### config.mk
export PLATFORM = asap7
export DESIGN_NAME = e603_subsys_irq_sched
export DESIGN_NICKNAME = d
export VERILOG_FILES = /design/src/rtl/e603_irq_sched_pkg.sv /design/src/rtl/e603_irq_sched_arb.sv /design/src/rtl/e603_subsys_irq_sched.sv
export SDC_FILE = /design/constraint.sdc
export NUM_CORES = 1
export LEC_CHECK = 0
export BUFFER_PORTS_ARGS = -buffer_cell BUFx3_ASAP7_75t_R
export CAP_MARGIN = 20
export CORE_MARGIN = 1
export CORE_UTILIZATION = 35
export CORNER = TC
export DETAILED_ROUTE_END_ITERATION = 8
export HOLD_SLACK_MARGIN = 3.0
export SLEW_MARGIN = 0
export SYNTH_ARGS = -nofsm -noshare
export SYNTH_HDL_FRONTEND = slang
export SYNTH_SLANG_ARGS = --single-unit
### constraint.sdc
# times in ps, capacitances in fF
create_clock -name clk -period 241 [get_ports clk]
set_input_delay 48.2 -clock clk [delete_from_list [all_inputs] [get_ports clk]]
set_output_delay 48.2 -clock clk [all_outputs]
set_load 2 [all_outputs]
### src/rtl/e603_irq_sched_pkg.sv
// Shared types and constants for the E603 subsystem interrupt scheduler.
// E603_IRQ_SCHED_RR_EN selects round-robin arbitration (fixed priority otherwise).
package e603_irq_sched_pkg;

  localparam int SRC_NUM = 9;
  localparam int ID_W    = 4;

  typedef enum logic [1:0] {
    IDLE   = 2'd0,
    OFFER  = 2'd1,
    ACTIVE = 2'd2
  } state_t;

  localparam logic [1:0] SEL_EN   = 2'd0;
  localparam logic [1:0] SEL_MODE = 2'd1;
  localparam logic [1:0] SEL_PCLR = 2'd2;
  localparam logic [1:0] SEL_PEND = 2'd3;

  function automatic logic [SRC_NUM-1:0] id_onehot(input logic [ID_W-1:0] id);
    return SRC_NUM'(1) << id;
  endfunction

endpackage

### src/rtl/e603_irq_sched_arb.sv
// Combinational winner picker over the eligible (pending & enabled) vector.
// E603_IRQ_SCHED_RR_EN: round-robin from rr_ptr; otherwise lowest ID wins.
module e603_irq_sched_arb
  import e603_irq_sched_pkg::*;
(
`ifdef E603_IRQ_SCHED_RR_EN
  input  logic [ID_W-1:0]    rr_ptr,
`endif
  input  logic [SRC_NUM-1:0] eligible,
  output logic               any,
  output logic [ID_W-1:0]    winner
);

  assign any = |eligible;

`ifdef E603_IRQ_SCHED_RR_EN
  logic [ID_W:0]   sum;
  logic [ID_W-1:0] idx;
  logic            found;

  // Walk SRC_NUM slots starting at rr_ptr, wrapping past SRC_NUM-1 back to 0.
  always_comb begin
    winner = '0;
    found  = 1'b0;
    sum    = '0;
    idx    = '0;
    for (int k = 0; k < SRC_NUM; k++) begin
      sum = {1'b0, rr_ptr} + (ID_W+1)'(k);
      if (sum >= (ID_W+1)'(SRC_NUM)) sum = sum - (ID_W+1)'(SRC_NUM);
      idx = ID_W'(sum);
      if (!found && eligible[idx]) begin
        winner = idx;
        found  = 1'b1;
      end
    end
  end
`else
  always_comb begin
    winner = '0;
    for (int i = SRC_NUM - 1; i >= 0; i--) begin
      if (eligible[i]) winner = ID_W'(i);
    end
  end
`endif

endmodule

### src/rtl/e603_subsys_irq_sched.sv
// E603 subsystem interrupt scheduler: pending latch, one-in-flight offer/claim/complete.
// E603_IRQ_SCHED_RR_EN compiles in round-robin arbitration with rr_ptr.
module e603_subsys_irq_sched
  import e603_irq_sched_pkg::*;
(
  input  logic               clk,
  input  logic               rst,
  input  logic [SRC_NUM-1:0] src_irq,
  input  logic               cfg_wr,
  input  logic [1:0]         cfg_sel,
  input  logic [SRC_NUM-1:0] cfg_wdata,
  output logic [SRC_NUM-1:0] cfg_rdata,
  output logic               irq_valid,
  output logic [ID_W-1:0]    irq_id,
  input  logic               irq_ready,
  input  logic               cmpl_valid,
  input  logic [ID_W-1:0]    cmpl_id,
  output logic               busy,
  output logic               cmpl_err,
  output logic [1:0]         state_dbg
);

  // Handshake: an offer (irq_valid, irq_id) is held stable until the cycle
  // irq_valid & irq_ready are both high; that cycle is the claim. irq_ready
  // outside an offer is ignored.

  logic [SRC_NUM-1:0] en, mode, pend, src_q;
  logic [SRC_NUM-1:0] rise, clr, pend_d;
  state_t             state, state_d;
  logic [ID_W-1:0]    cur_id, cur_id_d;
  logic               claim, arb_any;
  logic [ID_W-1:0]    arb_winner;

  assign rise  = src_irq & ~src_q;
  assign claim = (state == OFFER) && irq_ready;
  assign clr   = ((cfg_wr && (cfg_sel == SEL_PCLR)) ? cfg_wdata : '0) |
                 (claim ? id_onehot(cur_id) : '0);
  // Edge: a new rise wins over a same-cycle clear. Level: mirror the line.
  assign pend_d = (mode & (rise | (pend & ~clr))) | (~mode & src_irq);

`ifdef E603_IRQ_SCHED_RR_EN
  logic [ID_W-1:0] rr_ptr;

  always_ff @(posedge clk) begin
    if (rst) begin
      rr_ptr <= '0;
    end else if (claim) begin
      rr_ptr <= (cur_id == ID_W'(SRC_NUM - 1)) ? '0 : cur_id + 1'b1;
    end
  end

  e603_irq_sched_arb u_arb (
    .rr_ptr   (rr_ptr),
    .eligible (pend & en),
    .any      (arb_any),
    .winner   (arb_winner)
  );
`else
  e603_irq_sched_arb u_arb (
    .eligible (pend & en),
    .any      (arb_any),
    .winner   (arb_winner)
  );
`endif

  always_ff @(posedge clk) begin
    if (rst) begin
      en       <= '0;
      mode     <= '0;
      pend     <= '0;
      src_q    <= '0;
      state    <= IDLE;
      cur_id   <= '0;
      cmpl_err <= 1'b0;
    end else begin
      src_q  <= src_irq;
      pend   <= pend_d;
      state  <= state_d;
      cur_id <= cur_id_d;
      if (cfg_wr && (cfg_sel == SEL_EN))   en   <= cfg_wdata;
      if (cfg_wr && (cfg_sel == SEL_MODE)) mode <= cfg_wdata;
      cmpl_err <= cmpl_valid && !((state == ACTIVE) && (cmpl_id == cur_id));
    end
  end

  always_comb begin
    state_d  = state;
    cur_id_d = cur_id;
    case (state)
      IDLE: begin
        if (arb_any) begin
          cur_id_d = arb_winner;
          state_d  = OFFER;
        end
      end
      OFFER:   if (irq_ready) state_d = ACTIVE;
      ACTIVE:  if (cmpl_valid && (cmpl_id == cur_id)) state_d = IDLE;
      default: state_d = IDLE;
    endcase
  end

  always_comb begin
    cfg_rdata = '0;
    case (cfg_sel)
      SEL_EN:   cfg_rdata = en;
      SEL_MODE: cfg_rdata = mode;
      SEL_PEND: cfg_rdata = pend;
      default:  cfg_rdata = '0;
    endcase
  end

  assign irq_valid = (state == OFFER);
  assign irq_id    = cur_id;
  assign busy      = (state == ACTIVE);
  assign state_dbg = state;

endmodule

==> results of run 1 <==
==> per-layer routing <==
metal  share of wire  vias up  wire length (um)
M5             0.029        0                21
M7                 0        -                 0
M4             0.084       27                60
M2              0.41     1381               292
M3              0.48      135               343
M6                 0        0                 0
M1                 -     1081                 -
==> report_power, final <==
group | total, mW | internal, mW | switching (mW)
clock | 0.117 | 0.0431 | 0.0743
sequential | 0.232 | 0.223 | 0.00926
combinational | 0.118 | 0.0655 | 0.0520
total | 0.467 | 0.331 | 0.136
==> worst register-to-register path, stage delays in order, from the launching register on <==
cell and delay [ps]:
DFFHQNx1 65, BUFx3 24, OA22x2 31, AND5x2 49
OR2x2 24, AO33x2 30
==> registers in the layout, summed over array words and instances (netlist names) <==
signal	cells
en	9
mode	9
pend	9
src_q	9
irq_id	4
state_dbg	2
cmpl_err	1
==> placed cells by master (no fill, tap or decap), types with 2 or more instances in the layout <==
cell type  synthesis  layout
XNOR2x2            3       3
DFFHQNx1          43      42
AO21x1            27      27
INVx3              1       2
BUFx6f             0       3
INVx2              1       2
OR3x1             17      17
OAI21x1            6       6
OR5x1              2       2
NAND2x1           20      20
OA21x2            11      11
AOI21x1            7       7
AND2x2            12      11
OR2x2              4       4
INVx1             31      30
AO22x1             3       3
BUFx2              6      14
OR4x1              2       2
NOR2x1             7       7
OA211x2           28      28
BUFx3              8      80
OA22x2             4       4
AND3x1             7       7
==> through the flow <==
stage / total power, mW / std cells
6_report: 0.467 / 417
5_1_grt: 0.481 / 417
4_1_cts: 0.460 / 403
3_5_place_dp: 0.345 / 377
3_3_place_gp: 0.344 / 377
2_1_floorplan: 0.313 / 261
==> cells by family after synthesis <==
kind of cell | Yosys count
flops | 43
simple gates | 76
buf+inv | 47
xor+xnor | 4
compound gates | 91
==> cell type report <==
cell class / count / area [um2] / area share
multi-input cells: 171 / 17.9 / 0.418
inverters: 33 / 1.50 / 0.0350
clock buffers: 6 / 0.569 / 0.0133
repair buffers: 92 / 8.09 / 0.189
well taps: 70 / 2.04 / 0.0476
clock inverters: 2 / 0.175 / 0.00408
flip-flops and latches: 43 / 12.6 / 0.293
==> worst max-delay path by stage <==
stage / end
floorplan: irq_id[2]$_SDFFE_PP0P_
global placement: cfg_rdata[1]
detailed placement: cfg_rdata[1]
CTS: cfg_rdata[2]
global route: cfg_rdata[2]
finish: cfg_rdata[8]
==> what timing repair did <==
action,CTS,global route
setup buffers,13,11
endpoints found under the setup margin,12,14
hold endpoints to repair,6,3
gates resized for setup,0,4
hold buffers,6,3
pin swaps,7,5
==> flow_summary.ini, run 1 <==
[pwr]
p_per_area_nw_per_um2 = 10900
leakage_nw = 41.7
ir_drop_v = 0.00307

[synth]
syn_inst = 261
ys_seq_elements = 43
synth_top_area_share = 0.380
synth_comb_area_leader = compound AO/OA/AOI/OAI gates
syn-num-nets = 290
synth_compound_area_frac = 0.305
ys_seq_area_frac = 0.380
netlist_area_um2 = 33.0
post_synth.cell_area_avg_um2 = 0.127
yosys.area_share.simple = 0.217
synth.distinct_cells = 33
yosys-top-cells-count = 43 x DFFHQNx1, 31 x INVx1, 28 x OA211x2, 27 x AO21x1, 20 x NAND2x1
synth_area_leaders = DFFHQNx1 38%, OA211x2 9.9%, AO21x1 7.1%, NAND2x1 5.3%, OR3x1 4.5%
async_flop_share = 0
yosysTopAreaCell = DFFHQNx1
synth.most_common_cell = DFFHQNx1
synth_ff_type = DFFHQNx1
synth-adder-area-share = 0
ys_warn_count = 1
synth_xor_area_frac = 0.0199

[detailed_routing]
drtPass1Iterations = 3
drt-wirelength-per-cell_um = 1.72
ant_nets = 0
viasPerCell = 6.29
drt_iter0_drc = 58
vias = 2624
totalWireLength_um = 717
drc_errors = 0

[timing]
fin_crit_ps = 263
slew-limit-headroom = 0.683
finalHoldViolations = 0
setup_slack_ps = -21.8
fin_hold_ws_ps = 6.80
tns_ps = -167
worst_slew_pin_slew_ps = 102
period_share = 1.09
skew_ps = 6.47
grt_setup_unrepaired = yes
drv_slew = 0
fmax_mhz = 3800
setup_viol_count_final = 10

[clock_tree]
clock_path_buffers = 2
cts_tree = done
clockRootBuffer = BUFx2
clock_latency_ps = 58
cts.sinks = 43
h-tree-depth = 2
cts_buffers = 5
clkTransAtPathRegs_ps = 41

[status]
status = complete, but fails checks
violations = setup timing

[floorplan]
die_y_um = 11.7
fp.coreArea_um2 = 91.3
num_rows = 35
dieArea_um2 = 137
initial_core_util = 0.362
io-pin-count = 47
die_width_um = 11.7

[cells_and_area]
nets = 375
antenna_cells = 0
design_area_um2 = 42.9
fin_util = 0.469
fillers = 519
syn2layout_area_growth_pct = 29.7
drive_gt1_frac = 0.496

[place]
post-place-ws_ps = 6.39
portBuffers = 46
hpwl_um = 531
gp_congestion = 0.533
dpl_cell_area_um2 = 39.3

[setup_path]
cp-start-kind = flip-flop
cp.required_ps = 193
cp_slowest_cell = DFFHQNx1
crit_fanout = 3
path_depth = 4
ff2ff_path_depth = 5
regToRegStartpoint = pend[6]$_SDFF_PP0_
worstPathArrival_ps = 215
crit_path_max_incr_delay_ps = 69
crit_buf_inv = 1
reg2reg_slack_ps = 5
startpoint = pend[8]$_SDFF_PP0_
end_kind = output port
cp_top_family = flip-flops
critPathKind = reg -> out
r2r_end = irq_id[2]$_SDFFE_PP0P_
crit_chain = NAND2x1 > OA211x2 > AO21x1 > BUFx3

[hold_path]
whs_endpoint = src_q[0]$_SDFF_PP0_
min_from = src_irq[0]
hp-class = in -> reg
worstHoldPathCells = 2

[grt]
grt_pass1_wl_um = 1120
overflow = 0
grt_max_degree = 23
grtUsagem4 = 0.0232
top_usage_layer = M2
grt_usage = 0.0636
grt_util_m2 = 0.143
m3_usage = 0.128
first_global_vias = 2411

[job]
max_cap_violations = 0
Power figures use the tool's default switching activity.
==> inputs of run 2 (changes only) <==
- ABC_AREA: unset -> 1
==> run 2 against run 1 <==
Against the previous run: the run still ends with setup timing unresolved; highest routed layer unchanged; hold slack improved by 0.94 ps; first-iteration DRC count fell by 24%; critical endpoint is now cfg_rdata[2]; register-to-register slack improved by 8 ps; clock-buffer cell count rose by 2; global-route usage fell by 0.32 points; final cell count rose by 5.5%; clock power barely moved; via count fell by 0.69%; non-clock buffer count fell by 13.
==> flow_summary.ini, run 2 <==
[timing]
slew-limit-headroom = 0.819
grt_setup_unrepaired = yes
worst_slew_pin_slew_ps = 57.8
tns_ps = -60.3
skew_ps = 4.98
period_share = 1.05
fin_crit_ps = 253
drv_slew = 0
fmax_mhz = 3960
finalHoldViolations = 0
setup_viol_count_final = 9
setup_slack_ps = -11.5

[detailed_routing]
drt-wirelength-per-cell_um = 1.61
drt_iter0_drc = 44
ant_nets = 0
drc_errors = 0
drtPass1Iterations = 3
viasPerCell = 5.92
totalWireLength_um = 707
vias = 2606

[grt]
grt_max_degree = 20
first_global_vias = 2504
grt_pass1_wl_um = 1140
grt_usage = 0.0604
overflow = 0

[cells_and_area]
fillers = 541
final_cells = 440
antenna_cells = 0
syn2layout_area_growth_pct = 24.8
seqCellArea_um2 = 12.5
mostFrequentLayoutCell = BUFx3
drive_gt1_frac = 0.359
multi_input_area_um2 = 18.6
design_area_um2 = 43.5
layout_common_cells = 78 x BUFx3, 53 x INVx1, 43 x DFFHQNx1, 34 x NAND2x1, 26 x NOR2x1
nets = 396

[clock_tree]
clock_path_buffers = 2
cts_tree = done
h-tree-depth = 2
clkTransAtPathRegs_ps = 39
cts.sinks = 43
cts_hold_buf = 0
clock_latency_ps = 54
clockRootBuffer = BUFx2
cts_buffers = 5

[floorplan]
dieArea_um2 = 144
die_y_um = 12.0
initial_core_util = 0.361
io-pin-count = 47
die_width_um = 12.0
fp.coreArea_um2 = 96.6
num_rows = 36

[setup_path]
critPathKind = reg -> out
cp_slowest_cell = DFFHQNx1
r2r_end = irq_id[1]$_SDFFE_PP0P_
regToRegStartpoint = pend[1]$_SDFF_PP0_
cp.required_ps = 193
crit_buf_inv = 2
crit_fanout = 2
cp-start-kind = flip-flop
worstPathArrival_ps = 204
crit_path_max_incr_delay_ps = 63
end_kind = output port
ff2ff_path_depth = 9
cp_top_family = flip-flops
crit_chain = INVx1 > AND3x1 > AO221x1 > BUFx3
reg2reg_slack_ps = 13

[synth]
synth_compound_area_frac = 0.227
ys_seq_area_frac = 0.360
netlist_area_um2 = 34.9
yosys.area_share.simple = 0.288
synth_comb_area_leader = simple AND/OR/NAND/NOR gates
async_flop_share = 0
synth.distinct_cells = 25
synth_ff_type = DFFHQNx1
synth-adder-area-share = 0
synth_xor_area_frac = 0.0184
ys_seq_elements = 43
synth_top_area_share = 0.360
synth.most_common_cell = INVx1
post_synth.cell_area_avg_um2 = 0.119
yosysTopAreaCell = DFFHQNx1
syn-num-nets = 322
ys_warn_count = 1
syn_inst = 293
synth_area_leaders = DFFHQNx1 36%, NAND2x1 8.5%, OAI21x1 8.0%, INVx1 7.0%, NOR2x1 6.8%
yosys-top-cells-count = 56 x INVx1, 43 x DFFHQNx1, 34 x NAND2x1, 27 x NOR2x1, 25 x AND3x1

[job]
max_cap_violations = 0

[place]
hpwl_um = 546
post-place-cells = 407
gp_congestion = 0.520
portBuffers = 46
dpl_cell_area_um2 = 40.5

[pwr]
p_total_mw = 0.452
leakage_nw = 40.2
ir_drop_v = 0.00275
p_per_area_nw_per_um2 = 10400

[status]
violations = setup timing
status = complete, but fails checks

[hold_path]
min_from = src_irq[8]
worstHoldPathCells = 2
hp-class = in -> reg
whs_endpoint = src_q[8]$_SDFF_PP0_
run 2: per-stage QoR:
stage               setup slack [ps]  hold WS [ps]   util
floorplan                       39.1          55.7      -
global placement                18.6          56.9  0.419
detailed placement              16.5          57.1  0.419
CTS                            -12.2          6.11  0.444
global route                   -19.9          3.38  0.451
finish                         -11.5          7.74  0.451
run 2: report_power, final:
part	internal [mW]	leakage [nW]	switching (mW)	total (mW)
Sequential	0.222	9.67	0.00865	0.231
Clock	0.0466	0.784	0.0670	0.114
Combinational	0.0531	29.8	0.0545	0.108
run 2: layer usage:
| metal | part of all wire | wire [um] | vias to the layer above | global-route usage |
|---|---|---|---|---|
| M5 | 0.031 | 22 | 0 | 0.0171 |
| M3 | 0.46 | 323 | 111 | 0.112 |
| M4 | 0.089 | 63 | 25 | 0.0228 |
| M6 | 0 | 0 | 0 | 0 |
| M7 | 0 | 0 | - | 0 |
| M1 | - | - | 1101 | - |
| M2 | 0.42 | 298 | 1369 | 0.143 |
run 2: timing repair:
action / CTS / global route
pin swaps: 0 / 1
setup buffers: 19 / 6
endpoints found under the setup margin: 11 / 12
gates resized for setup: 1 / 3
run 2: cell type report:
cell class              instances  area share
well taps                      72      0.0482
flip-flops and latches         43       0.288
inverters                      57      0.0586
repair buffers                 79       0.160
multi-input cells             181       0.428
clock buffers                   8      0.0164
run 2: cell families (layout without fill, tap and decap cells):
| kind of cell | count (synthesis) | after routing |
|---|---|---|
| AO/OA/AOI/OAI | 65 | 65 |
| XOR/XNOR | 4 | 4 |
| buffers and inverters | 69 | 144 |
| flip-flops | 43 | 43 |
| AND/OR/NAND/NOR | 112 | 112 |
run 2: worst max path at each step:
stage	startpoint	endpoint	slack [ps]	cells past startpoint
global placement	cfg_sel[1]	cfg_rdata[0]	19	5
floorplan	state_dbg[1]$_SDFFE_PP0P_	irq_id[1]$_SDFFE_PP0P_	39	7
finish	pend[2]$_SDFF_PP0_	cfg_rdata[2]	-12	4
detailed placement	cfg_sel[1]	cfg_rdata[7]	16	5
global route	pend[2]$_SDFF_PP0_	cfg_rdata[2]	-20	4
CTS	pend[2]$_SDFF_PP0_	cfg_rdata[2]	-12	4
==> inputs of run 3 (changes only) <==
- CTS_CLUSTER_DIAMETER: unset -> 50
- RECOVER_POWER: unset -> 100
==> run 3 against run 2 <==
Against the previous run: the flow still finishes with violations (setup timing); die area did not move; sequential cell count did not move; clock skew fell by 0.26 ps; non-clock buffer count is the same; register-to-register slack about the same; clock power hardly changed; setup slack improved by 0.16 ps; largest power group unchanged; critical path depth did not move; critical path type unchanged; fmax barely moved.
==> flow_summary.ini, run 3 (synthesis gave the netlist of run 2 again) <==
[setup_path]
crit_fanout = 2
reg2reg_slack_ps = 13
cp-start-kind = flip-flop
cp.required_ps = 193
worstPathArrival_ps = 204
end_kind = output port
crit_chain = INVx1 > AND3x1 > AO221x1 > BUFx3
critPathKind = reg -> out
cp_slowest_cell = DFFHQNx1
crit_buf_inv = 2
crit_path_max_incr_delay_ps = 63
cp_top_family = flip-flops

[detailed_routing]
vias = 2611
drt-m2-wl_um = 294
drt-wirelength-per-cell_um = 1.61
drt_iter0_drc = 48
dr_wl_m4_um = 68
drc_errors = 0
drtPass1Iterations = 4
totalWireLength_um = 708
wl_m3_um = 322
ant_nets = 0
viasPerCell = 5.93

[timing]
period_share = 1.05
drv_slew = 0
setup_viol_count_final = 9
fin_hold_ws_ps = 7.86
grt_setup_unrepaired = yes
skew_ps = 4.72
setup_slack_ps = -11.4
fmax_mhz = 3960
finalHoldViolations = 0
fin_crit_ps = 252
slew-limit-headroom = 0.741
tns_ps = -60.5
worst_slew_pin_slew_ps = 83.0

[cells_and_area]
mostFrequentLayoutCell = BUFx3
drive_gt1_frac = 0.359
final_cells = 440
seqCellArea_um2 = 12.5
syn2layout_area_growth_pct = 24.7
multi_input_area_um2 = 18.6
layout_common_cells = 74 x BUFx3, 53 x INVx1, 43 x DFFHQNx1, 34 x NAND2x1, 26 x NOR2x1
nets = 396
antenna_cells = 0
design_area_um2 = 43.5
fillers = 543

[place]
dpl_cell_area_um2 = 40.5
portBuffers = 46
hpwl_um = 546
gp_congestion = 0.520
post-place-cells = 407

[floorplan]
io-pin-count = 47
fp.coreArea_um2 = 96.6
die_y_um = 12.0
die_width_um = 12.0
dieArea_um2 = 144
num_rows = 36
initial_core_util = 0.361

[job]
max_cap_violations = 0

[pwr]
leakage_nw = 40.1
ir_drop_v = 0.00277
p_per_area_nw_per_um2 = 10400
combPwrFrac = 0.237
switching_power_mw = 0.130
swShare = 0.288
p_int_mw = 0.322
power_frac_clock = 0.252
p_seq_frac = 0.511
p_total_mw = 0.452

[clock_tree]
cts_buffers = 5
cts.sinks = 43
cts_tree = done
h-tree-depth = 2
clkTransAtPathRegs_ps = 39
clockRootBuffer = BUFx2
clock_latency_ps = 54
clock_path_buffers = 2

[grt]
grt_usage = 0.0604
grtUsagem4 = 0.0228
grt_max_degree = 20
m3_usage = 0.112
overflow = 0
grt_util_m2 = 0.143
top_usage_layer = M2
first_global_vias = 2504
grt_pass1_wl_um = 1140

[status]
violations = setup timing
status = complete, but fails checks

[hold_path]
hp-class = in -> reg
-- run 3: cell types whose count changed in the layout (fill, tap and decap cells not counted) --
cell,delta
BUFx3,-4
BUFx2,+4
-- run 3: worst reg2reg max path, stage by stage (launching register included) --
cell and delay [ps]:
DFFHQNx1 61, BUFx3 23, BUFx3 18, NOR2x1 14
NOR2x1 16, NAND2x1 19, OAI21x1 14, NAND2x1 23
NAND2x1 15, AOI21x1 12
-- run 3: cell type report --
cell class,count,area share
Clock buffer,8,0.0164
Inverter,57,0.0587
Multi-Input combinational cell,181,0.429
Sequential cell,43,0.288
Tap cell,72,0.0483
Timing Repair Buffer,79,0.159
-- run 3: power by group through the flow --
| stage | Clock (mW) | Sequential [mW] | Combinational [mW] |
|---|---|---|---|
| after floorplan | 0 | 0.241 | 0.0686 |
| after global routing | 0.121 | 0.232 | 0.113 |
| final | 0.114 | 0.231 | 0.107 |
| after global placement | 0 | 0.242 | 0.0937 |
| after detailed placement | 0 | 0.242 | 0.0939 |
| after CTS | 0.116 | 0.231 | 0.104 |
-- run 3: path summary, 6_finish.rpt --
path | from | cells after the start | end
setup reg to reg | pend[1]$_SDFF_PP0_ | 9 | irq_id[1]$_SDFFE_PP0P_
hold reg to reg | src_q[3]$_SDFF_PP0_ | 2 | pend[3]$_SDFF_PP0_
setup / recovery | pend[2]$_SDFF_PP0_ | 4 | cfg_rdata[2]
hold / removal | src_irq[8] | 2 | src_q[8]$_SDFF_PP0_
-- run 3: layer usage --
metal | part of all wire | up-vias
M7 | 0 | -
M6 | 0 | 0
M4 | 0.096 | 25
M3 | 0.45 | 118
M1 | - | 1101
M2 | 0.42 | 1367
M5 | 0.031 | 0
-- run 3: repair_timing --
item | CTS | global route
resized for setup | 1 | 3
setup endpoints to repair | 11 | 12
pin swaps | 0 | 1
hold buffers | 0 | 0
cloned | 0 | 0
setup buffers | 19 | 6
-- run 3: stage by stage --
step | utilization | setup WS [ps]
final | 0.450 | -11.4
after global routing | 0.450 | -19.9
after CTS | 0.444 | -12.2
after detailed placement | 0.419 | 16.5
after global placement | 0.419 | 18.6
after floorplan | - | 39.1
